This run uses the ASAP7 PDK with modified .lib files. The gates' delay, capacitance and power values were changed, so the results differ from those of the original ASAP7. The other PDK files (.lef, .gds, wire RC) are unchanged.

## config.mk

```make
export PLATFORM = asap7
export DESIGN_NAME = player_updater
export DESIGN_NICKNAME = d
export VERILOG_FILES = /design/src/rtl/player_updater.sv
export SDC_FILE = /design/constraint.sdc
export NUM_CORES = 1
export LEC_CHECK = 0
export BC_NLDM_LIB_FILES = /design/modified/asap7sc7p5t_AO_RVT_FF_nldm_211120.lib /design/modified/asap7sc7p5t_INVBUF_RVT_FF_nldm_220122.lib /design/modified/asap7sc7p5t_OA_RVT_FF_nldm_211120.lib /design/modified/asap7sc7p5t_SIMPLE_RVT_FF_nldm_211120.lib /design/modified/asap7sc7p5t_SEQ_RVT_FF_nldm_220123.lib
export BUFFER_PORTS_ARGS = -buffer_cell BUFx2_ASAP7_75t_R
export CAP_MARGIN = 20
export CORE_AREA = 1.5 1.5 17.7 17.9
export CORNER = BC
export CTS_BUF_LIST = BUFx16f_ASAP7_75t_R
export CTS_CLUSTER_DIAMETER = 20
export DETAILED_ROUTE_END_ITERATION = 10
export DIE_AREA = 0 0 19.2 19.4
export GPL_TIMING_DRIVEN = 0
export HOLD_SLACK_MARGIN = 15.0
export MAX_ROUTING_LAYER = M5
export PLACE_DENSITY = 0.74
export SLEW_MARGIN = 20
export SYNTH_ARGS = -nofsm -noshare
export SYNTH_HDL_FRONTEND = slang
export SYNTH_SLANG_ARGS = --single-unit
export TNS_END_PERCENT = 100
```

## constraint.sdc

```tcl
# times in ps, capacitances in fF
create_clock -name clock -period 560 [get_ports clock]
set_input_delay 84 -clock clock [delete_from_list [all_inputs] [get_ports clock]]
set_output_delay 84 -clock clock [all_outputs]
set_load 2 [all_outputs]
```

## src/rtl/player_updater.sv

```systemverilog
// Player position/heading updater: applies turn and move switches on each start,
// then checks the trial position against the level grid one axis at a time so the player slides along walls.
module player_updater #(
    parameter int TURN_SPEED = 4,
    parameter int MOVE_SPEED = 32
) (
    input  logic        clock,
    input  logic        reset,
    input  logic        start,
    output logic        done,
    input  logic        turn_right,
    input  logic        turn_left,
    input  logic        move_forward,
    input  logic        move_backward,
    input  logic [13:0] cur_pos_x,
    input  logic [12:0] cur_pos_y,
    input  logic [7:0]  cur_angle,
    output logic [13:0] next_pos_x,
    output logic [12:0] next_pos_y,
    output logic [7:0]  next_angle,
    output logic [5:0]  grid_x,
    output logic [4:0]  grid_y,
    input  logic [2:0]  grid_out
);

    typedef enum logic [2:0] {IDLE, CALC, RDX, CHKX, RDY, CHKY, DONE} state_t;

    // First quadrant of round(127*sin(2*pi*k/256)), k = 0..64.
    localparam logic [6:0] SIN_Q [0:64] = '{
          0,   3,   6,   9,  12,  16,  19,  22,  25,  28,  31,  34,  37,  40,  43,  46,
         49,  51,  54,  57,  60,  63,  65,  68,  71,  73,  76,  78,  81,  83,  85,  88,
         90,  92,  94,  96,  98, 100, 102, 104, 106, 107, 109, 110, 112, 113, 115, 116,
        117, 118, 120, 121, 122, 122, 123, 124, 125, 125, 126, 126, 126, 127, 127, 127,
        127
    };

    function automatic logic signed [7:0] sin_lut(input logic [7:0] ang);
        logic [6:0] idx;
        logic [6:0] mag;
        idx = ang[6] ? 7'd64 - {1'b0, ang[5:0]} : {1'b0, ang[5:0]};
        mag = SIN_Q[idx];
        return ang[7] ? -$signed({1'b0, mag}) : $signed({1'b0, mag});
    endfunction

    state_t              state_q, state_d;
    logic [13:0]         cur_x_q, cur_x_d;
    logic [12:0]         cur_y_q, cur_y_d;
    logic [7:0]          angle_q, angle_d;
    logic                fwd_q, fwd_d;
    logic                bwd_q, bwd_d;
    logic [14:0]         cand_x_q, cand_x_d;
    logic [13:0]         cand_y_q, cand_y_d;
    logic [13:0]         acc_x_q, acc_x_d;
    logic [13:0]         next_pos_x_q, next_pos_x_d;
    logic [12:0]         next_pos_y_q, next_pos_y_d;
    logic [7:0]          next_angle_q, next_angle_d;

    logic signed [7:0]   cos_v, sin_v;
    logic signed [15:0]  mul_x, mul_y;
    logic signed [7:0]   dx, dy, step_x, step_y;

    // NOTE: flops use non-blocking assignments so every register samples pre-edge values.
    always_ff @(posedge clock) begin
        if (reset) state_q <= IDLE;
        else       state_q <= state_d;
    end

    always_comb begin
        state_d = IDLE;
        unique case (state_q)
            IDLE:    state_d = start ? CALC : IDLE;
            CALC:    state_d = RDX;
            RDX:     state_d = CHKX;
            CHKX:    state_d = RDY;
            RDY:     state_d = CHKY;
            CHKY:    state_d = DONE;
            DONE:    state_d = IDLE;
            default: state_d = IDLE;
        endcase
    end

    always_comb begin
        done   = 1'b0;
        grid_x = '0;
        grid_y = '0;
        unique case (state_q)
            RDX, CHKX: begin
                grid_x = cand_x_q[13:8];
                grid_y = cur_y_q[12:8];
            end
            RDY, CHKY: begin
                grid_x = acc_x_q[13:8];
                grid_y = cand_y_q[12:8];
            end
            DONE:    done = 1'b1;
            default: ;
        endcase
    end

    // NOTE: every always_comb output gets a default first, so no path can infer a latch.
    always_comb begin
        cur_x_d      = cur_x_q;
        cur_y_d      = cur_y_q;
        angle_d      = angle_q;
        fwd_d        = fwd_q;
        bwd_d        = bwd_q;
        cand_x_d     = cand_x_q;
        cand_y_d     = cand_y_q;
        acc_x_d      = acc_x_q;
        next_pos_x_d = next_pos_x_q;
        next_pos_y_d = next_pos_y_q;
        next_angle_d = next_angle_q;

        cos_v  = sin_lut(angle_q + 8'd64);
        sin_v  = sin_lut(angle_q);
        mul_x  = 16'(cos_v) * 16'(MOVE_SPEED);
        mul_y  = 16'(sin_v) * 16'(MOVE_SPEED);
        dx     = 8'(mul_x >>> 7);
        dy     = 8'(mul_y >>> 7);
        step_x = fwd_q ? dx : (bwd_q ? -dx : 8'sd0);
        step_y = fwd_q ? dy : (bwd_q ? -dy : 8'sd0);

        unique case (state_q)
            IDLE: if (start) begin
                cur_x_d = cur_pos_x;
                cur_y_d = cur_pos_y;
                fwd_d   = move_forward & ~move_backward;
                bwd_d   = move_backward & ~move_forward;
                unique case ({turn_right, turn_left})
                    2'b10:   angle_d = cur_angle + 8'(TURN_SPEED);
                    2'b01:   angle_d = cur_angle - 8'(TURN_SPEED);
                    default: angle_d = cur_angle;
                endcase
            end
            // The extra top bit flags both underflow (wraps high) and overflow past the map edge.
            CALC: begin
                cand_x_d = {1'b0, cur_x_q} + 15'(step_x);
                cand_y_d = {1'b0, cur_y_q} + 14'(step_y);
            end
            CHKX: acc_x_d = (!cand_x_q[14] && grid_out == 3'd0) ? cand_x_q[13:0] : cur_x_q;
            CHKY: begin
                next_pos_x_d = acc_x_q;
                next_pos_y_d = (!cand_y_q[13] && grid_out == 3'd0) ? cand_y_q[12:0] : cur_y_q;
                next_angle_d = angle_q;
            end
            default: ;
        endcase
    end

    always_ff @(posedge clock) begin
        if (reset) begin
            cur_x_q      <= '0;
            cur_y_q      <= '0;
            angle_q      <= '0;
            fwd_q        <= 1'b0;
            bwd_q        <= 1'b0;
            cand_x_q     <= '0;
            cand_y_q     <= '0;
            acc_x_q      <= '0;
            next_pos_x_q <= '0;
            next_pos_y_q <= '0;
            next_angle_q <= '0;
        end else begin
            cur_x_q      <= cur_x_d;
            cur_y_q      <= cur_y_d;
            angle_q      <= angle_d;
            fwd_q        <= fwd_d;
            bwd_q        <= bwd_d;
            cand_x_q     <= cand_x_d;
            cand_y_q     <= cand_y_d;
            acc_x_q      <= acc_x_d;
            next_pos_x_q <= next_pos_x_d;
            next_pos_y_q <= next_pos_y_d;
            next_angle_q <= next_angle_d;
        end
    end

    assign next_pos_x = next_pos_x_q;
    assign next_pos_y = next_pos_y_q;
    assign next_angle = next_angle_q;

endmodule

```

## asap7_excerpts/config.mk

```make
# Some lines of asap7/config.mk
# A value set with ?= is a default, which the design's own settings replace.
export DONT_USE_CELLS          = *x1p*_ASAP7* *xp*_ASAP7*
export DONT_USE_CELLS          += SDF* ICG*
export PLACE_DENSITY ?= 0.60
export MIN_ROUTING_LAYER       ?= M2
export MIN_CLK_ROUTING_LAYER   ?= M4
export MAX_ROUTING_LAYER       ?= M7
```

## asap7_excerpts/tech.lef

```lef
# Some lines of asap7/lef/asap7_tech_1x_201209.lef
LAYER M2
  TYPE ROUTING ;
  DIRECTION HORIZONTAL ;
  WIDTH 0.018 ;
  PITCH 0.045 0.036 ;
END M2
LAYER M3
  TYPE ROUTING ;
  DIRECTION VERTICAL ;
  PITCH 0.036 ;
  WIDTH 0.018 ;
END M3
LAYER M4
  TYPE ROUTING ;
  DIRECTION HORIZONTAL ;
  PITCH 0.048 ;
  WIDTH 0.024 ;
END M4
LAYER M5
  TYPE ROUTING ;
  DIRECTION VERTICAL ;
  PITCH 0.048 ;
  WIDTH 0.024 ;
END M5
LAYER M6
  TYPE ROUTING ;
  DIRECTION HORIZONTAL ;
  PITCH 0.064 ;
  WIDTH 0.032 ;
END M6
LAYER M7
  TYPE ROUTING ;
  DIRECTION VERTICAL ;
  PITCH 0.064 ;
  WIDTH 0.032 ;
  TYPE ROUTING ;
  DIRECTION VERTICAL ;
END M7
# Some lines of asap7/lef/asap7sc7p5t_28_R_1x_220121a.lef
SITE asap7sc7p5t
  CLASS CORE ;
  SIZE 0.054 BY 0.270 ;
END asap7sc7p5t
```

## asap7_excerpts/setRC.tcl

```tcl
# Some lines of asap7/setRC.tcl
# kohm/um and fF/um, for estimates until the routed wires are extracted.
set_layer_rc -layer M2 -resistance 4.62311E-02 -capacitance 1.84542E-01
set_layer_rc -layer M3 -resistance 3.63251E-02 -capacitance 1.53955E-01
set_layer_rc -layer M4 -resistance 2.03083E-02 -capacitance 1.89434E-01
set_layer_rc -layer M5 -resistance 1.93005E-02 -capacitance 1.71593E-01
set_layer_rc -layer M6 -resistance 1.18619E-02 -capacitance 1.76146E-01
set_layer_rc -layer M7 -resistance 1.25311E-02 -capacitance 1.47030E-01
set_wire_rc -signal -resistance 3.23151E-02 -capacitance 1.73323E-01
set_wire_rc -clock -resistance 5.13971E-02 -capacitance 1.44549E-01
```

## asap7_excerpts/modified/cells.lib

```liberty
/* modified .lib: these are not the original PDK's values */
/* An excerpt, not the whole library; the values are the modified ones that the flow read. Cells:
   for some kinds of gate, the type with the most instances after synthesis of the first run. It
   also covers part of the worst setup path after synthesis of the first run. Delay tables are given
   for some arcs of that path, cut to the rows and columns near its slews and loads. Where several
   tables fit an arc's edges, the slowest sets its delay; tables that set no delay on this path are
   left out. Further tables are examples, with their first few index points only. Units and nominal
   conditions, the same in each file, are given once. Other cells, attributes and tables are
   omitted. */
/* /design/modified/asap7sc7p5t_AO_RVT_FF_nldm_211120.lib (modified) */
library (asap7sc7p5t_AO_RVT_FF_nldm_211120) {
  delay_model : table_lookup;
  capacitive_load_unit (1,ff);
  leakage_power_unit : "1pW";
  time_unit : "1ps";
  voltage_unit : "1V";
  nom_voltage : 0.77;
  lu_table_template (delay_template_7x7_x1) {
    variable_1 : input_net_transition;
    variable_2 : total_output_net_capacitance;
  }
  power_lut_template (power_template_7x7_x1) {
    variable_1 : input_transition_time;
    variable_2 : total_output_net_capacitance;
  }
  cell (AO21x1_ASAP7_75t_R) {
    area : 0.08748;
    leakage_power () {
      value : 109.9;
    }
    pin (Y) {
      direction : output;
      function : "(A1 * A2) + (B)";
      max_capacitance : 46.08;
      timing () {
        related_pin : "A2";
        timing_sense : positive_unate;
        timing_type : combinational;
        cell_fall (delay_template_7x7_x1) {
          index_1 ("5, 10, 20");
          index_2 ("0.72, 1.44, 2.88");
          values ( \
            "12.7093, 14.7496, 18.2974", \
            "14.0011, 16.0337, 19.5701", \
            "16.4414, 18.5025, 22.0691" \
          );
        }
      }
      internal_power () {
        related_pin : "B";
        when : "(!A1 * !A2)";
        rise_power (power_template_7x7_x1) {
          index_1 ("5, 10");
          index_2 ("0.72, 1.44");
          values ( \
            "0.0734922, 0.0769496", \
            "0.0699634, 0.0728084" \
          );
        }
      }
    }
    pin (A1) {
      direction : input;
      capacitance : 0.638608;
      rise_capacitance : 0.638608;
      fall_capacitance : 0.629945;
    }
    pin (A2) {
      direction : input;
      capacitance : 0.653198;
      rise_capacitance : 0.653198;
      fall_capacitance : 0.653021;
    }
    pin (B) {
      direction : input;
      capacitance : 0.653497;
      rise_capacitance : 0.645623;
      fall_capacitance : 0.653497;
    }
  }
}
/* /design/modified/asap7sc7p5t_INVBUF_RVT_FF_nldm_220122.lib (modified) */
library (asap7sc7p5t_INVBUF_RVT_FF_nldm_211120) {
  lu_table_template (delay_template_7x7_x1) {
    variable_1 : input_net_transition;
    variable_2 : total_output_net_capacitance;
  }
  cell (BUFx2_ASAP7_75t_R) {
    area : 0.0729;
    leakage_power () {
      value : 102.635;
    }
    pin (Y) {
      direction : output;
      function : "A";
      max_capacitance : 92.16;
    }
    pin (A) {
      direction : input;
      capacitance : 0.634746;
      rise_capacitance : 0.634746;
      fall_capacitance : 0.634377;
    }
  }
  cell (BUFx4f_ASAP7_75t_R) {
    area : 0.11664;
    pin (Y) {
      direction : output;
      function : "A";
      max_capacitance : 184.32;
      timing () {
        related_pin : "A";
        timing_sense : positive_unate;
        timing_type : combinational;
        cell_fall (delay_template_7x7_x1) {
          index_1 ("20, 40");
          index_2 ("5.76, 11.52, 23.04");
          values ( \
            "15.1801, 18.0927, 23.4313", \
            "18.8068, 21.8065, 27.2577" \
          );
        }
      }
    }
    pin (A) {
      direction : input;
      capacitance : 1.19895;
      rise_capacitance : 1.19895;
      fall_capacitance : 1.19833;
    }
  }
  cell (INVx1_ASAP7_75t_R) {
    area : 0.04374;
    leakage_power () {
      value : 42.7272;
    }
    pin (Y) {
      direction : output;
      function : "!A";
      max_capacitance : 46.08;
      timing () {
        related_pin : "A";
        timing_sense : negative_unate;
        timing_type : combinational;
        cell_rise (delay_template_7x7_x1) {
          index_1 ("20, 40, 80");
          index_2 ("1.44, 2.88");
          values ( \
            "8.66595, 12.0557", \
            "11.5396, 16.0805", \
            "15.5926, 21.6457" \
          );
        }
      }
    }
    pin (A) {
      direction : input;
      capacitance : 0.813622;
      rise_capacitance : 0.813577;
      fall_capacitance : 0.813622;
    }
  }
}
/* /design/modified/asap7sc7p5t_OA_RVT_FF_nldm_211120.lib (modified) */
library (asap7sc7p5t_OA_RVT_FF_nldm_211120) {
  lu_table_template (delay_template_7x7_x1) {
    variable_1 : input_net_transition;
    variable_2 : total_output_net_capacitance;
  }
  power_lut_template (power_template_7x7_x1) {
    variable_1 : input_transition_time;
    variable_2 : total_output_net_capacitance;
  }
  cell (OA211x2_ASAP7_75t_R) {
    area : 0.11664;
    leakage_power () {
      value : 114.265;
    }
    pin (Y) {
      direction : output;
      function : "(A1 * B * C) + (A2 * B * C)";
      max_capacitance : 92.16;
      internal_power () {
        related_pin : "C";
        when : "(!A1 * A2 * B)";
        rise_power (power_template_7x7_x1) {
          index_1 ("5, 10, 20");
          index_2 ("1.44, 2.88, 5.76");
          values ( \
            "0.154797, 0.158844, 0.165073", \
            "0.153362, 0.157272, 0.163554", \
            "0.15158, 0.154883, 0.15681" \
          );
        }
      }
    }
    pin (A1) {
      direction : input;
      capacitance : 0.643988;
      rise_capacitance : 0.6386;
      fall_capacitance : 0.643988;
    }
    pin (A2) {
      direction : input;
      capacitance : 0.678799;
      rise_capacitance : 0.67838;
      fall_capacitance : 0.678799;
    }
    pin (B) {
      direction : input;
      capacitance : 0.52005;
      rise_capacitance : 0.52005;
      fall_capacitance : 0.512046;
    }
    pin (C) {
      direction : input;
      capacitance : 0.532241;
      rise_capacitance : 0.532241;
      fall_capacitance : 0.522579;
    }
  }
  cell (OA22x2_ASAP7_75t_R) {
    area : 0.1458;
    pin (Y) {
      direction : output;
      function : "(A1 * B1) + (A1 * B2) + (A2 * B1) + (A2 * B2)";
      max_capacitance : 92.16;
      timing () {
        related_pin : "A1";
        timing_sense : positive_unate;
        timing_type : combinational;
        when : "(!A2 * B1 * !B2)";
        cell_fall (delay_template_7x7_x1) {
          index_1 ("5, 10, 20");
          index_2 ("1.44, 2.88, 5.76");
          values ( \
            "17.1204, 19.6564, 23.8014", \
            "18.1463, 20.6777, 24.8646", \
            "20.2998, 22.8278, 26.9794" \
          );
        }
      }
    }
    pin (A1) {
      direction : input;
      capacitance : 0.726869;
      rise_capacitance : 0.717771;
      fall_capacitance : 0.726869;
    }
    pin (A2) {
      direction : input;
      capacitance : 0.773013;
      rise_capacitance : 0.772653;
      fall_capacitance : 0.773013;
    }
    pin (B1) {
      direction : input;
      capacitance : 0.670212;
      rise_capacitance : 0.670212;
      fall_capacitance : 0.669801;
    }
    pin (B2) {
      direction : input;
      capacitance : 0.735665;
      rise_capacitance : 0.735665;
      fall_capacitance : 0.727829;
    }
  }
}
/* /design/modified/asap7sc7p5t_SIMPLE_RVT_FF_nldm_211120.lib (modified) */
library (asap7sc7p5t_SIMPLE_RVT_FF_nldm_250407) {
  lu_table_template (delay_template_7x7) {
    variable_1 : input_net_transition;
    variable_2 : total_output_net_capacitance;
  }
  cell (AND2x2_ASAP7_75t_R) {
    area : 0.08748;
    cell_leakage_power : 92.3034;
    leakage_power () {
      value : 92.3034;
    }
    pin (Y) {
      direction : output;
      function : "(A * B)";
      max_capacitance : 92.16;
    }
    pin (A) {
      direction : input;
      capacitance : 0.508974;
      rise_capacitance : 0.508974;
      fall_capacitance : 0.498812;
    }
    pin (B) {
      direction : input;
      capacitance : 0.51931;
      rise_capacitance : 0.518525;
      fall_capacitance : 0.51931;
    }
  }
  cell (AND3x1_ASAP7_75t_R) {
    area : 0.08748;
    pin (Y) {
      direction : output;
      function : "(A * B * C)";
      max_capacitance : 46.08;
      timing () {
        related_pin : "C";
        timing_sense : positive_unate;
        timing_type : combinational;
        cell_rise (delay_template_7x7) {
          index_1 ("5, 10, 20");
          index_2 ("0.72, 1.44");
          values ( \
            "17.4771, 20.1342", \
            "18.1601, 20.8124", \
            "19.3827, 22.0438" \
          );
        }
      }
    }
    pin (A) {
      direction : input;
      capacitance : 0.58799;
      rise_capacitance : 0.58718;
      fall_capacitance : 0.58799;
    }
    pin (B) {
      direction : input;
      capacitance : 0.551202;
      rise_capacitance : 0.551202;
      fall_capacitance : 0.541148;
    }
    pin (C) {
      direction : input;
      capacitance : 0.580875;
      rise_capacitance : 0.580875;
      fall_capacitance : 0.57013;
    }
  }
  cell (FAx1_ASAP7_75t_R) {
    area : 0.20412;
    cell_leakage_power : 151.247;
    leakage_power () {
      value : 151.247;
    }
    pin (CON) {
      direction : output;
      function : "(!A * !B) + (!A * !CI) + (!B * !CI)";
      max_capacitance : 46.08;
      timing () {
        related_pin : "CI";
        timing_sense : negative_unate;
        timing_type : combinational;
        when : "(A * !B)";
        cell_fall (delay_template_7x7) {
          index_1 ("40, 80");
          index_2 ("1.44, 2.88");
          values ( \
            "20.144, 26.2028", \
            "25.469, 33.4538" \
          );
        }
      }
    }
    pin (SN) {
      direction : output;
      function : "(A * B * !CI) + (A * !B * CI) + (!A * B * CI) + (!A * !B * !CI)";
      max_capacitance : 46.08;
    }
    pin (A) {
      direction : input;
      capacitance : 1.96155;
      rise_capacitance : 1.96155;
      fall_capacitance : 1.95974;
    }
    pin (B) {
      direction : input;
      capacitance : 2.1523;
      rise_capacitance : 2.14916;
      fall_capacitance : 2.1523;
    }
    pin (CI) {
      direction : input;
      capacitance : 1.58524;
      rise_capacitance : 1.58308;
      fall_capacitance : 1.58524;
    }
  }
  cell (NAND2x1_ASAP7_75t_R) {
    area : 0.08748;
    cell_leakage_power : 106.613;
    leakage_power () {
      value : 106.613;
    }
    pin (Y) {
      direction : output;
      function : "(!A) + (!B)";
      max_capacitance : 46.08;
      timing () {
        related_pin : "A";
        timing_sense : negative_unate;
        timing_type : combinational;
        cell_rise (delay_template_7x7) {
          index_1 ("5, 10, 20");
          index_2 ("1.44, 2.88");
          values ( \
            "7.02518, 9.8275", \
            "8.2139, 11.0353", \
            "10.5774, 13.5101" \
          );
        }
      }
    }
    pin (A) {
      direction : input;
      capacitance : 1.0574;
      rise_capacitance : 1.0574;
      fall_capacitance : 1.0244;
    }
    pin (B) {
      direction : input;
      capacitance : 1.05894;
      rise_capacitance : 1.05736;
      fall_capacitance : 1.05894;
    }
  }
  cell (NOR2x1_ASAP7_75t_R) {
    area : 0.08748;
    cell_leakage_power : 53.2126;
    leakage_power () {
      value : 53.2126;
    }
    pin (Y) {
      direction : output;
      function : "(!A * !B)";
      max_capacitance : 46.08;
    }
    pin (A) {
      direction : input;
      capacitance : 1.02407;
      rise_capacitance : 0.989585;
      fall_capacitance : 1.02407;
    }
    pin (B) {
      direction : input;
      capacitance : 1.03794;
      rise_capacitance : 1.03794;
      fall_capacitance : 1.0361;
    }
  }
  cell (NOR3x1_ASAP7_75t_R) {
    area : 0.16038;
    pin (Y) {
      direction : output;
      function : "(!A * !B * !C)";
      max_capacitance : 46.08;
      timing () {
        related_pin : "B";
        timing_sense : negative_unate;
        timing_type : combinational;
        cell_fall (delay_template_7x7) {
          index_1 ("5, 10");
          index_2 ("1.44, 2.88");
          values ( \
            "7.14364, 9.57558", \
            "8.16893, 10.6278" \
          );
        }
      }
    }
    pin (A) {
      direction : input;
      capacitance : 1.34912;
      rise_capacitance : 1.34912;
      fall_capacitance : 1.34469;
    }
    pin (B) {
      direction : input;
      capacitance : 1.3127;
      rise_capacitance : 1.26639;
      fall_capacitance : 1.3127;
    }
    pin (C) {
      direction : input;
      capacitance : 1.27577;
      rise_capacitance : 1.22442;
      fall_capacitance : 1.27577;
    }
  }
  cell (OR3x1_ASAP7_75t_R) {
    area : 0.08748;
    cell_leakage_power : 63.3418;
    leakage_power () {
      value : 63.3418;
    }
    pin (Y) {
      direction : output;
      function : "(A) + (B) + (C)";
      max_capacitance : 46.08;
    }
    pin (A) {
      direction : input;
      capacitance : 0.516419;
      rise_capacitance : 0.516419;
      fall_capacitance : 0.515449;
    }
    pin (B) {
      direction : input;
      capacitance : 0.484418;
      rise_capacitance : 0.475153;
      fall_capacitance : 0.484418;
    }
    pin (C) {
      direction : input;
      capacitance : 0.510552;
      rise_capacitance : 0.500199;
      fall_capacitance : 0.510552;
    }
  }
  cell (OR4x1_ASAP7_75t_R) {
    area : 0.10206;
    pin (Y) {
      direction : output;
      function : "(A) + (B) + (C) + (D)";
      max_capacitance : 46.08;
      timing () {
        related_pin : "D";
        timing_sense : positive_unate;
        timing_type : combinational;
        cell_fall (delay_template_7x7) {
          index_1 ("10, 20");
          index_2 ("0.72, 1.44, 2.88, 5.76");
          values ( \
            "15.7634, 17.4888, 20.31, 25.0637", \
            "16.6672, 18.3973, 21.2183, 25.9634" \
          );
        }
      }
    }
    pin (A) {
      direction : input;
      capacitance : 0.518975;
      rise_capacitance : 0.518975;
      fall_capacitance : 0.51775;
    }
    pin (B) {
      direction : input;
      capacitance : 0.48478;
      rise_capacitance : 0.475694;
      fall_capacitance : 0.48478;
    }
    pin (C) {
      direction : input;
      capacitance : 0.483744;
      rise_capacitance : 0.473736;
      fall_capacitance : 0.483744;
    }
    pin (D) {
      direction : input;
      capacitance : 0.49805;
      rise_capacitance : 0.487169;
      fall_capacitance : 0.49805;
    }
  }
  cell (XNOR2x2_ASAP7_75t_R) {
    area : 0.16038;
    cell_leakage_power : 134.298;
    leakage_power () {
      value : 134.298;
    }
    pin (Y) {
      direction : output;
      function : "(A * B) + (!A * !B)";
      max_capacitance : 92.16;
      timing () {
        related_pin : "B";
        timing_sense : non_unate;
        timing_type : combinational;
        cell_rise (delay_template_7x7) {
          index_1 ("10, 20, 40");
          index_2 ("1.44, 2.88");
          values ( \
            "19.1382, 21.1324", \
            "21.4564, 23.4494", \
            "24.6259, 26.6209" \
          );
        }
      }
    }
    pin (A) {
      direction : input;
      capacitance : 1.13635;
      rise_capacitance : 1.12962;
      fall_capacitance : 1.13635;
    }
    pin (B) {
      direction : input;
      capacitance : 1.06506;
      rise_capacitance : 1.06506;
      fall_capacitance : 0.964128;
    }
  }
}
/* /design/modified/asap7sc7p5t_SEQ_RVT_FF_nldm_220123.lib (modified) */
library (asap7sc7p5t_SEQ_RVT_FF_nldm_220123) {
  lu_table_template (delay_template_7x7) {
    variable_1 : input_net_transition;
    variable_2 : total_output_net_capacitance;
  }
  power_lut_template (passive_power_template_7x1) {
    variable_1 : input_transition_time;
  }
  cell (DFFHQNx1_ASAP7_75t_R) {
    area : 0.2916;
    leakage_power () {
      value : 150.698;
    }
    pin (QN) {
      direction : output;
      function : "IQN";
      max_capacitance : 46.08;
      timing () {
        related_pin : "CLK";
        timing_sense : non_unate;
        timing_type : rising_edge;
        cell_fall (delay_template_7x7) {
          index_1 ("5, 10");
          index_2 ("2.88, 5.76");
          values ( \
            "35.7463, 43.3659", \
            "37.0617, 44.6804" \
          );
        }
      }
    }
    pin (CLK) {
      direction : input;
      capacitance : 0.52723;
      rise_capacitance : 0.522623;
      fall_capacitance : 0.52723;
      internal_power () {
        when : "(!D * !QN)";
        fall_power (passive_power_template_7x1) {
          index_1 ("5, 10");
          values ( \
            "0.562052, 0.557515" \
          );
        }
      }
    }
    pin (D) {
      direction : input;
      capacitance : 0.627563;
      rise_capacitance : 0.627563;
      fall_capacitance : 0.625449;
    }
    ff (IQN,IQNN) {
      clocked_on : "CLK";
      next_state : "!D";
    }
  }
}
```

(results with the modified .lib)
== Cells and area after synthesis of the first run, for the excerpt's cell types ==
{| class="wikitable"
|+ Instances and area
! cell !! number !! area (um^2)
|-
| DFFHQNx1 || 118 || 34.409
|-
| OA211x2 || 116 || 13.530
|-
| AO21x1 || 103 || 9.010
|-
| BUFx2 || 102 || 7.436
|-
| INVx1 || 98 || 4.287
|-
| NAND2x1 || 97 || 8.486
|-
| OR3x1 || 59 || 5.161
|-
| AND2x2 || 36 || 3.149
|-
| NOR2x1 || 35 || 3.062
|-
| AND3x1 || 32 || 2.799
|-
| XNOR2x2 || 29 || 4.651
|-
| OR4x1 || 18 || 1.837
|-
| FAx1 || 11 || 2.245
|-
| NOR3x1 || 7 || 1.123
|-
| OA22x2 || 6 || 0.875
|-
| BUFx4f || 1 || 0.117
|-
| other types (32) || 306 || 40.314
|-
| all cells || 1174 || 142.490
|}

== Cell delays on the worst setup path before layout of the first run ==
OpenSTA, ideal clock, no wires.

* Path type: flip-flop to flip-flop
* Clock arrival at the launching flip-flop: 0.0 ps

{| class="wikitable"
|+ Arcs
! cell !! pins !! transitions !! slew at the input (ps) !! fanout !! load (fF) !! cell delay (ps) !! output arrival (ps)
|-
| DFFHQNx1 || CLK to QN || rise to fall || 0.0 || 3 || 2.95 || 34.6 || 34.6
|-
| BUFx4f || A to Y || fall to fall || 21.6 || 10 || 7.72 || 16.5 || 51.1
|-
| BUFx2 || A to Y || fall to fall || 10.2 || 10 || 6.52 || 16.9 || 68.0
|-
| BUFx2 || A to Y || fall to fall || 14.7 || 10 || 6.19 || 17.7 || 85.7
|-
| AO21x1 || A2 to Y || fall to fall || 14.2 || 1 || 0.65 || 14.8 || 100.6
|-
| AO21x1 || A2 to Y || fall to fall || 6.7 || 1 || 0.50 || 12.5 || 113.1
|-
| AO32x1 || B1 to Y || fall to fall || 5.9 || 1 || 0.55 || 18.9 || 132.0
|-
| AO221x1 || C to Y || fall to fall || 7.5 || 2 || 2.06 || 24.4 || 156.4
|-
| OA21x2 || A2 to Y || fall to fall || 14.3 || 6 || 4.33 || 23.4 || 179.7
|-
| NAND2x1 || A to Y || fall to rise || 14.8 || 2 || 1.82 || 10.1 || 189.8
|-
| OAI21x1 || A2 to Y || rise to fall || 12.5 || 1 || 0.96 || 7.7 || 197.5
|-
| XNOR2x2 || B to Y || fall to rise || 12.3 || 3 || 2.13 || 20.6 || 218.1
|-
| (+5 left out) || n/a || n/a || n/a || n/a || n/a || n/a || n/a
|-
| FAx1 || CI to CON || rise to fall || 57.5 || 3 || 1.89 || 24.6 || 327.6
|-
| INVx1 || A to Y || fall to rise || 32.4 || 3 || 2.65 || 13.9 || 341.5
|-
| AND3x1 || A to Y || rise to rise || 17.5 || 2 || 1.04 || 20.8 || 362.2
|-
| AND3x1 || C to Y || rise to rise || 11.3 || 1 || 1.03 || 19.5 || 381.7
|-
| AO31x2 || B to Y || rise to rise || 11.1 || 1 || 1.27 || 17.6 || 399.3
|-
| NOR3x1 || B to Y || rise to fall || 8.7 || 2 || 1.86 || 8.6 || 407.9
|-
| OA22x2 || A1 to Y || fall to fall || 12.9 || 2 || 0.94 || 17.9 || 425.8
|-
| OR2x2 || A to Y || fall to fall || 7.4 || 1 || 0.63 || 9.5 || 435.3
|-
| BUFx2 || A to Y || fall to fall || 3.6 || 4 || 4.05 || 12.9 || 448.1
|-
| OR4x1 || D to Y || fall to fall || 10.2 || 2 || 1.58 || 17.8 || 465.9
|-
| AND4x1 || D to Y || fall to fall || 8.6 || 1 || 1.31 || 15.1 || 481.0
|-
| NOR3x1 || B to Y || fall to rise || 9.3 || 1 || 0.63 || 6.3 || 487.4
|}

* Arrival: 487.4 ps
* Required time: 546.8 ps
* Setup slack: 59.4 ps

(results with the modified .lib)
==> results.json, run 1 <==
{
  "run_status": "finished clean",
  "irDropWorstVdd_uv": 4440,
  "synth.avg_cell_area_sq_um": 0.121,
  "cp.buffers_inverters": 6,
  "reg2reg_to": "cand_y_q[8]",
  "tightest_slew_ps": 62.6,
  "dr.pass1.iters": 4,
  "rsz0062_at_grt": "no",
  "synth_fp_nets": 1230,
  "swShare": 0.452,
  "yosysUniqueCellTypes": 48,
  "critPathSlowestCell": "DFFHQNx1",
  "maxCapViolations": 0,
  "post-route-min-period_ps": 542,
  "finalHoldViolCount": 0,
  "wl_m3_microns": 1870,
  "cp_data_required_time_ps": 587,
  "yosys_register_bits": 118,
  "fmax_mhz": 1840,
  "final_util": 0.615,
  "grt_pass1_wl_microns": 5470,
  "worstReg2RegStart": "angle_q[6]",
  "worstHoldStart": "cand_y_q[7]",
  "die-area_sq_um": 372,
  "layout-drive-gt1-share": 0.436,
  "start_util": 0.545,
  "yosys_warnings": 1,
  "nets": 1339,
  "cts_buffers": 17,
  "cts_buffer_depth": 2,
  "r2r_slack_ps": 18,
  "grt_use_total": 0.146,
  "cts_max_level": 4,
  "dr_wl_m4_microns": 308,
  "num_antenna_cells": 0,
  "die_y_microns": 19.4,
  "drc": 0,
  "coreArea_sq_um": 262,
  "final_cells": 1416,
  "max_stage_delay_ps": 45,
  "worst_slack_ps": 17.9,
  "routed_wl_microns": 3570,
  "routed.top_layer": "M5",
  "grt_max_degree": 17,
  "crit_type": "flop to flop",
  "slew_violations": 0,
  "n_fill_cell": 1415,
  "ys_seq_area_frac": 0.241,
  "timing.final.crit_share": 0.968,
  "hold_buffers": 0,
  "p_int_w": 0.000654,
  "pwr-share-clk": 0.337,
  "ant_nets": 0,
  "grt_pass1_vias": 10300,
  "m2Wirelength_microns": 1280,
  "min_delay_path_depth": 2,
  "min_path_type": "flop to flop",
  "worst_ep_arrival_time_ps": 569,
  "switchingPower_w": 0.000539,
  "cts_tree": "built",
  "io_buffers": 90,
  "power_frac_comb": 0.416,
  "whs_endpoint": "cand_y_q[7]",
  "max_slew_margin": 0.804,
  "dp_hpwl_microns": 2780,
  "power_frac_seq": 0.247,
  "power_density_nw_per_um2": 7420,
  "skew_ps": 4.83,
  "p_leak_nw": 119,
  "num_vias": 11600,
  "place_inst": 1384,
  "clock-sinks": 118,
  "netlist_area_sq_um": 142,
  "wl_per_cell_microns": 2.52,
  "path_max_fanout": 10,
  "cts_root_buffer": "BUFx16f",
  "setup_violations": 0,
  "critPathLaunchType": "flop",
  "dp_slack_ps": 25.8,
  "row_count": 60,
  "io_pins": 92,
  "r2r_cells": 27,
  "clk_latency_ps": 38,
  "area_growth_pct": 12.8,
  "path_delay_family": "simple AND/OR/NAND/NOR gates",
  "clkTransAtPathRegs_ps": 8,
  "end_kind": "flop",
  "cts_resized": 0,
  "tns_ps": 0,
  "synthCells": 1174,
  "initialDrtViolationCount": 333,
  "viasPerCell": 8.16,
  "place_congestion": 0.692,
  "die_x_microns": 19.2,
  "post-cts-setup-buffers": 0,
  "overflow": 0
}
[worst max path at each step]
| stage | slack [ps] | cells after the start | endpoint | start |
|---|---|---|---|---|
| 6_report | 18 | 27 | cand_y_q[8] | angle_q[6] |
| 5_1_grt | 6 | 27 | cand_y_q[8] | angle_q[6] |
| 4_1_cts | 26 | 27 | cand_y_q[8] | angle_q[6] |
| 3_5_place_dp | 26 | 26 | cand_y_q[12] | angle_q[6] |
| 3_3_place_gp | 25 | 26 | cand_y_q[12] | angle_q[6] |
| 2_1_floorplan | 59 | 28 | cand_y_q[8] | angle_q[2] |
[sequential cells by signal, indices dropped and copies added (netlist names), 3 cells and up]
name / count
acc_x_q: 14
angle_q: 8
cand_x_q: 15
cand_y_q: 14
cur_x_q: 14
cur_y_q: 13
next_angle: 8
next_pos_x: 14
next_pos_y: 13
state_q: 3
[routing by layer]
layer / global-route usage / vias up
M1: - / 4432
M2: 0.248 / 6285
M3: 0.245 / 736
M4: 0.0218 / 98
M5: 0.0266 / 0
M6: - / 0
M7: - / -
[cell usage in the layout, fill, tap and decap left out, drive strengths merged, types with 3 or more instances in the layout]
master     n
AND3      32
AO22       6
AO32      16
NOR2      35
OR4       18
AOI22      4
FA        11
NOR3       7
MAJ        7
OR5        6
AO31       7
AO21     103
OR2       50
OA22       6
AO221      9
INV      107
CKINVDC    4
NAND2     97
OA21      45
OA211    116
XOR2      18
BUF      219
NAND3      6
AO211      3
AND5      10
OAI22     16
OR3       59
AOI221     6
AOI21     10
OA31       4
XNOR2     31
AND2      37
OAI21     13
DFFHQN   118
AND4      18
AOI211    35
[cell type report]
class / instances / area [sq um] / share of cell area
clock buffer: 19 / 6.09 / 0.0379
clock inverter: 13 / 2.13 / 0.0132
buffer: 110 / 8.34 / 0.0519
tap: 120 / 3.50 / 0.0218
multi-input combinational: 848 / 95.5 / 0.594
timing repair buffer: 90 / 6.56 / 0.0408
inverter: 98 / 4.29 / 0.0267
sequential: 118 / 34.4 / 0.214
[power groups by stage]
stage	combinational [W]	sequential, W	clock (W)
finish	0.000496	0.000295	0.000402
global route	0.000514	0.000296	0.000416
CTS	0.000490	0.000295	0.000403
detailed placement	0.000489	0.000300	0
global placement	0.000486	0.000300	0
floorplan	0.000428	0.000296	0
[through the flow]
step | power (W) | hold slack, ps | cell area [sq um]
finish | 0.00119 | 34.1 | 161
global route | 0.00123 | 35.3 | 161
CTS | 0.00119 | 33.9 | 161
detailed placement | 0.000789 | 33.8 | 153
global placement | 0.000786 | 33.2 | 153
floorplan | 0.000724 | 32.0 | 142
[worst min-delay path, delay by kind of cell, from the launching register on]
family             cells  cell delay [ps]
AOI/OAI and AO/OA      1                4
DFF                    1               31
and+or+nand+nor        1                8
[cells by family (layout without fill, tap and decap cells)]
group	count (synthesis)	in the layout	share of synthesized area
AO/OA/AOI/OAI	406	406	0.347
XOR/XNOR	49	49	0.0554
adder cells (fa/ha/maj)	18	18	0.0222
buffers and inverters	208	330	0.0886
flip-flops	118	118	0.241
AND/OR/NAND/NOR	375	375	0.246
[synth_stat cells, drive strengths merged]
master | count | share of area
NOR3 | 7 | 0.0079
AO221 | 9 | 0.0092
OAI22 | 16 | 0.016
AOI211 | 35 | 0.043
AND5 | 10 | 0.0094
XNOR2 | 31 | 0.035
AO21 | 103 | 0.063
XOR2 | 18 | 0.020
AO33 | 1 | 0.0010
AO22 | 6 | 0.0056
AND2 | 37 | 0.023
AO211 | 3 | 0.0049
AOI22 | 4 | 0.0041
OA211 | 116 | 0.095
AO32 | 16 | 0.013
OR3 | 59 | 0.036
BUF | 110 | 0.059
INV | 98 | 0.030
AND4 | 18 | 0.013
MAJ | 7 | 0.0064
AND3 | 32 | 0.020
AOI21 | 10 | 0.0082
OR2 | 50 | 0.031
OAI21 | 13 | 0.011
NOR2 | 35 | 0.021
AO222 | 2 | 0.0025
OR5 | 6 | 0.0050
OR4 | 18 | 0.013
AOI221 | 6 | 0.0086
DFFHQN | 118 | 0.24
OA22 | 6 | 0.0061
OA221 | 2 | 0.0033
NAND2 | 97 | 0.060
FA | 11 | 0.016
OA31 | 4 | 0.0061
NAND3 | 6 | 0.0068
OA21 | 45 | 0.032
OA33 | 2 | 0.0020
AO31 | 7 | 0.011
Power figures use the tool's default switching activity.
==> inputs of run 2 (changes only) <==
--- a/config.mk
+++ b/config.mk
@@ -8,17 +8,17 @@
 export BC_NLDM_LIB_FILES = /design/modified/asap7sc7p5t_AO_RVT_FF_nldm_211120.lib /design/modified/asap7sc7p5t_INVBUF_RVT_FF_nldm_220122.lib /design/modified/asap7sc7p5t_OA_RVT_FF_nldm_211120.lib /design/modified/asap7sc7p5t_SIMPLE_RVT_FF_nldm_211120.lib /design/modified/asap7sc7p5t_SEQ_RVT_FF_nldm_220123.lib
 export BUFFER_PORTS_ARGS = -buffer_cell BUFx2_ASAP7_75t_R
 export CAP_MARGIN = 20
-export CORE_AREA = 1.5 1.5 17.7 17.9
+export CORE_AREA = 1.5 1.5 18.5 18.7
 export CORNER = BC
 export CTS_BUF_LIST = BUFx16f_ASAP7_75t_R
 export CTS_CLUSTER_DIAMETER = 20
 export DETAILED_ROUTE_END_ITERATION = 10
-export DIE_AREA = 0 0 19.2 19.4
+export DIE_AREA = 0 0 20 20.2
 export GPL_TIMING_DRIVEN = 0
 export HOLD_SLACK_MARGIN = 15.0
 export MAX_ROUTING_LAYER = M5
-export PLACE_DENSITY = 0.74
-export SLEW_MARGIN = 20
+export PLACE_DENSITY = 0.71
+export SLEW_MARGIN = 10
 export SYNTH_ARGS = -nofsm -noshare
 export SYNTH_HDL_FRONTEND = slang
 export SYNTH_SLANG_ARGS = --single-unit
==> constraint.sdc (replaced) <==
# times in ps, capacitances in fF
create_clock -name clock -period 448 [get_ports clock]
set_input_delay 67.2 -clock clock [delete_from_list [all_inputs] [get_ports clock]]
set_output_delay 67.2 -clock clock [all_outputs]
set_load 2 [all_outputs]
(results with the modified .lib)
==> results.json, run 2 (synthesis results as in run 1) <==
{
  "tightest_slew_ps": 56.5,
  "start_util": 0.494,
  "worst_slack_ps": -32.3,
  "grt_pass1_wl_microns": 5800,
  "die_x_microns": 20,
  "final_cells": 1479,
  "max_slew_margin": 0.824,
  "die-area_sq_um": 404,
  "cts_root_buffer": "BUFx16f",
  "m2Wirelength_microns": 1340,
  "hold_slack_ps": 33.3,
  "viasPerCell": 8.19,
  "place_congestion": 0.678,
  "num_antenna_cells": 0,
  "run_status": "finished with violations",
  "switchingPower_w": 0.000713,
  "finalHoldViolCount": 0,
  "largest_reg_flops": 15,
  "io_pins": 92,
  "nets": 1396,
  "p_int_w": 0.000846,
  "dp_hpwl_microns": 2830,
  "tns_ps": -273,
  "post-route-min-period_ps": 480,
  "dr.pass1.iters": 4,
  "drc": 0,
  "fmax_mhz": 2080,
  "skew_ps": 10.0,
  "worst_ep_arrival_time_ps": 512,
  "dp_slack_ps": -74.3,
  "cts_tree": "built",
  "critPathLaunchType": "flop",
  "die_y_microns": 20.2,
  "cp_data_required_time_ps": 479,
  "cts_buffer_depth": 2,
  "setup_violations": 14,
  "layout-drive-gt1-share": 0.479,
  "irDropWorstVdd_uv": 5820,
  "path_max_fanout": 10,
  "grt_use_total": 0.145,
  "clkTransAtPathRegs_ps": 8,
  "power.total_w": 0.00156,
  "cts_buffers": 17,
  "layout_commonest_cell": "BUFx2",
  "min_path_type": "flop to flop",
  "power_frac_seq": 0.237,
  "coreArea_sq_um": 288,
  "grt_max_degree": 17,
  "grt_pass1_vias": 10800,
  "io_buffers": 90,
  "dr_wl_m4_microns": 386,
  "initialDrtViolationCount": 266,
  "p_leak_nw": 132,
  "place_inst": 1390,
  "power_density_nw_per_um2": 9170,
  "slew_violations": 0,
  "power_frac_comb": 0.439,
  "violations": "negative setup slack",
  "swShare": 0.457,
  "ant_nets": 0,
  "overflow": 0,
  "crit_type": "flop to flop",
  "top_register": "cand_x_q",
  "num_vias": 12100,
  "clock-sinks": 118,
  "hold_buffers": 0,
  "wl_per_cell_microns": 2.59,
  "rsz0062_at_grt": "yes",
  "routed_wl_microns": 3830,
  "layout_common_cells": "168 x BUFx2, 117 x DFFHQNx1, 116 x OA211x2",
  "end_kind": "flop",
  "row_count": 63,
  "wl_m3_microns": 1970,
  "clk_latency_ps": 43,
  "cts_max_level": 4,
  "pwr-share-clk": 0.324,
  "maxCapViolations": 0,
  "n_fill_cell": 1466,
  "timing.final.crit_share": 1.07,
  "area_growth_pct": 19.3
}
==> run 2: changes by cell type in the layout (fill, tap and decap cells not counted), sizes merged <==
cell and delta:
CKINVDC +2, BUF +56, INV -1
==> run 2: through the flow <==
step | util | area, sq um
floorplan | - | 144
global placement | 0.533 | 154
CTS | 0.584 | 168
detailed placement | 0.533 | 154
finish | 0.589 | 170
global route | 0.589 | 170
==> run 2: worst max-delay path: stages (launching register included) <==
cell and delay [ps]:
DFFHQNx1 38, BUFx3 19, BUFx2 19, AO21x1 17, AO22x1 17, AO21x1 14, AO221x2 27, OA21x2 22
NAND2x1 9, OAI21x1 8, XNOR2x2 20, AND3x1 18, INVx1 5, OA21x2 11, OA22x2 20, FAx1 24
FAx1 22, INVx1 10, AND3x1 21, AND3x1 20, AO31x2 18, NOR3x1 9, OA221x2 27, OA21x2 16
AO21x1 17, OR3x1 15, NAND3x1 6
==> run 2: power by group through the flow <==
stage,logic [W],registers (W),clock network (W)
after floorplan,0.000543,0.000371,0
after global placement,0.000617,0.000375,0
after detailed placement,0.000621,0.000375,0
after CTS,0.000664,0.000369,0.000507
after global routing,0.000707,0.000370,0.000522
final,0.000685,0.000369,0.000505
==> run 2: repair_timing <==
action / in CTS / in global routing
setup endpoints to repair: 16 / 16
endpoints found under the hold margin: 0 / 0
setup buffers: 47 / 13
pin swaps: 47 / 37
gates resized for setup: 46 / 9
==> run 2: layer usage <==
| metal | GRT usage | vias up | part of all wire |
|---|---|---|---|
| M1 | - | 4546 | - |
| M2 | 0.240 | 6501 | 0.35 |
| M3 | 0.242 | 940 | 0.52 |
| M4 | 0.0253 | 128 | 0.10 |
| M5 | 0.0290 | 0 | 0.035 |
| M6 | - | 0 | 0 |
| M7 | - | - | 0 |
==> run 2: final timing paths <==
kind / startpoint / end / slack [ps] / cells after the start
max: angle_q[0] / cand_y_q[12] / -32 / 26
min: cand_y_q[7] / cand_y_q[7] / 33 / 2
max reg2reg: angle_q[0] / cand_y_q[12] / -32 / 26
min reg2reg: cand_y_q[7] / cand_y_q[7] / 33 / 2
==> run 2: area by class of cell <==
cell class | count | area, sq um | share of cell area
multi-input cells | 848 | 97.2 | 0.572
clock buffers | 18 | 5.77 | 0.0340
well taps | 126 | 3.67 | 0.0216
plain buffers | 108 | 9.96 | 0.0586
inverters | 98 | 4.37 | 0.0257
repair buffers | 149 | 11.9 | 0.0699
flip-flops and latches | 118 | 34.4 | 0.202
clock inverters | 14 | 2.76 | 0.0162
==> inputs of run 3 (changes only) <==
--- a/config.mk
+++ b/config.mk
@@ -5,19 +5,21 @@
 export SDC_FILE = /design/constraint.sdc
 export NUM_CORES = 1
 export LEC_CHECK = 0
+export ABC_AREA = 1
 export BC_NLDM_LIB_FILES = /design/modified/asap7sc7p5t_AO_RVT_FF_nldm_211120.lib /design/modified/asap7sc7p5t_INVBUF_RVT_FF_nldm_220122.lib /design/modified/asap7sc7p5t_OA_RVT_FF_nldm_211120.lib /design/modified/asap7sc7p5t_SIMPLE_RVT_FF_nldm_211120.lib /design/modified/asap7sc7p5t_SEQ_RVT_FF_nldm_220123.lib
 export BUFFER_PORTS_ARGS = -buffer_cell BUFx2_ASAP7_75t_R
 export CAP_MARGIN = 20
-export CORE_AREA = 1.5 1.5 18.5 18.7
+export CORE_AREA = 1.5 1.5 18.9 19.1
 export CORNER = BC
 export CTS_BUF_LIST = BUFx16f_ASAP7_75t_R
 export CTS_CLUSTER_DIAMETER = 20
 export DETAILED_ROUTE_END_ITERATION = 10
-export DIE_AREA = 0 0 20 20.2
+export DIE_AREA = 0 0 20.4 20.6
+export GPL_ROUTABILITY_DRIVEN = 0
 export GPL_TIMING_DRIVEN = 0
 export HOLD_SLACK_MARGIN = 15.0
 export MAX_ROUTING_LAYER = M5
-export PLACE_DENSITY = 0.71
+export PLACE_DENSITY = 0.7
 export SLEW_MARGIN = 10
 export SYNTH_ARGS = -nofsm -noshare
 export SYNTH_HDL_FRONTEND = slang
(results with the modified .lib)
==> results.json, run 3 <==
{
  "cts_buffers": 17,
  "layout_commonest_cell": "NOR2x1",
  "netlist_area_sq_um": 149,
  "timing.final.crit_share": 0.944,
  "die_y_microns": 20.6,
  "dp_hpwl_microns": 2600,
  "irDropWorstVdd_uv": 5330,
  "finalHoldViolCount": 0,
  "grt_pass1_vias": 9540,
  "io_pins": 92,
  "cts_max_level": 4,
  "die-area_sq_um": 420,
  "synthArstFlopShare": 0,
  "max_slew_margin": 0.752,
  "overflow": 0,
  "crit_type": "flop to flop",
  "hold_slack_ps": 30.8,
  "grt_use_total": 0.117,
  "synth_top_cell_area_share": 0.231,
  "ys_top_cells_by_area": "DFFHQNx1 23%, NOR2x1 13%, NAND2x1 8.9%",
  "layout_common_cells": "220 x NOR2x1, 179 x INVx1, 151 x NAND2x1",
  "critPathLaunchType": "flop",
  "cts_resized": 0,
  "skew_ps": 13.6,
  "io_buffers": 90,
  "post-route-min-period_ps": 423,
  "synthCells": 1259,
  "synth.avg_cell_area_sq_um": 0.118,
  "max_stage_delay_ps": 46,
  "dp_slack_ps": 20.7,
  "cts_root_buffer": "BUFx16f",
  "r2r_slack_ps": 25,
  "clkTransAtPathRegs_ps": 8,
  "routed_wl_microns": 3140,
  "tightest_slew_ps": 79.3,
  "cp_data_required_time_ps": 485,
  "run_status": "finished clean",
  "layout-drive-gt1-share": 0.321,
  "yosys_warnings": 1,
  "worst_ep_arrival_time_ps": 460,
  "wl_per_cell_microns": 2.08,
  "coreArea_sq_um": 300,
  "tns_ps": 0,
  "die_x_microns": 20.4,
  "top_register": "cand_x_q",
  "clk_latency_ps": 45,
  "ys_top_cells_by_count": "220 x NOR2x1, 177 x INVx1, 151 x NAND2x1",
  "post-cts-setup-buffers": 0,
  "num_vias": 10300,
  "area_growth_pct": 11.8,
  "yosysTopAreaCell": "DFFHQNx1",
  "rsz0062_at_grt": "no",
  "fmax_mhz": 2370,
  "p_leak_nw": 125,
  "grt_pass1_wl_microns": 4880,
  "path_max_fanout": 9,
  "n_fill_cell": 1587,
  "yosys_register_bits": 118,
  "cp_common_cell": "NOR2x1",
  "power_density_nw_per_um2": 12200,
  "slew_violations": 0,
  "yosysUniqueCellTypes": 40,
  "start_util": 0.496,
  "synth_most_common_cell": "NOR2x1",
  "drc": 0,
  "synth_fp_nets": 1315,
  "dr.pass1.iters": 4,
  "worst_slack_ps": 25.2,
  "ys_seq_area_frac": 0.231,
  "largest_reg_flops": 15,
  "min_path_type": "flop to flop",
  "hold_buffers": 0,
  "clock-sinks": 118,
  "nets": 1424,
  "row_count": 64,
  "grt_max_degree": 17,
  "initialDrtViolationCount": 125,
  "critPathSlowestCell": "DFFHQNx1",
  "setup_violations": 0,
  "num_antenna_cells": 0,
  "end_kind": "flop",
  "ant_nets": 0,
  "viasPerCell": 6.79,
  "ys.flop_type": "DFFHQNx1",
  "maxCapViolations": 0,
  "cts_buffer_depth": 2,
  "cts_tree": "built"
}
-- run 3: layout make-up --
| class | count | area [sq um] | share of cell area |
|---|---|---|---|
| plain buffers | 56 | 5.07 | 0.0304 |
| clock buffers | 20 | 6.42 | 0.0385 |
| clock inverters | 12 | 0.919 | 0.00551 |
| inverters | 193 | 8.82 | 0.0529 |
| multi-input cells | 892 | 101 | 0.605 |
| flip-flops and latches | 118 | 34.4 | 0.206 |
| well taps | 128 | 3.73 | 0.0224 |
| repair buffers | 90 | 6.56 | 0.0393 |
-- run 3: path summary, 6_finish.rpt --
kind | cells after the start | from | to
worst min register to register | 1 | cand_y_q[1] | cand_y_q[1]
worst min-delay path | 1 | cand_y_q[1] | cand_y_q[1]
worst max register to register | 30 | angle_q[1] | cand_y_q[13]
worst max-delay path | 30 | angle_q[1] | cand_y_q[13]
-- run 3: power breakdown --
part / leakage, nW / switching (W) / internal [W] / total (W)
sequential: 19.3 / 0.0000340 / 0.000358 / 0.000392
combinational: 97.5 / 0.000804 / 0.000360 / 0.00116
clock: 8.53 / 0.000234 / 0.000249 / 0.000483
total: 125 / 0.00107 / 0.000967 / 0.00204
-- run 3: cells by family (layout without fill, tap and decap cells) --
logic type               Yosys count  in the layout  synth area share
AO/OA/AOI/OAI                    294            294             0.222
adder cells (fa/ha/maj)           12             12            0.0159
buffers and inverters            249            371            0.0932
AND/OR/NAND/NOR                  550            550             0.399
XOR/XNOR                          36             36            0.0393
flip-flops                       118            118             0.231
-- run 3: metal layers --
metal	wire (microns)	global-route usage	part of all wire
M2	1280	0.214	0.41
M3	1570	0.186	0.50
M4	235	0.0163	0.075
M5	62	0.0169	0.020
M6	0	-	0
M7	0	-	0
-- run 3: per-stage QoR --
| stage | power [W] | cells | area, sq um | util |
|---|---|---|---|---|
| global route | 0.00211 | 1509 | 167 | 0.555 |
| CTS | 0.00204 | 1509 | 167 | 0.555 |
| detailed placement | 0.00156 | 1477 | 159 | 0.531 |
| finish | 0.00204 | 1509 | 167 | 0.555 |
| floorplan | 0.00145 | 1259 | 149 | - |
| global placement | 0.00155 | 1477 | 159 | 0.531 |
-- run 3: worst max-delay path, delay by kind of cell (launching register included) --
kind	cells	cell delay, ps
and+or+nand+nor	23	222
xor gates and xnor gates	1	23
buffers and inverters	2	27
adders and majority gates	4	94
DFF	1	46
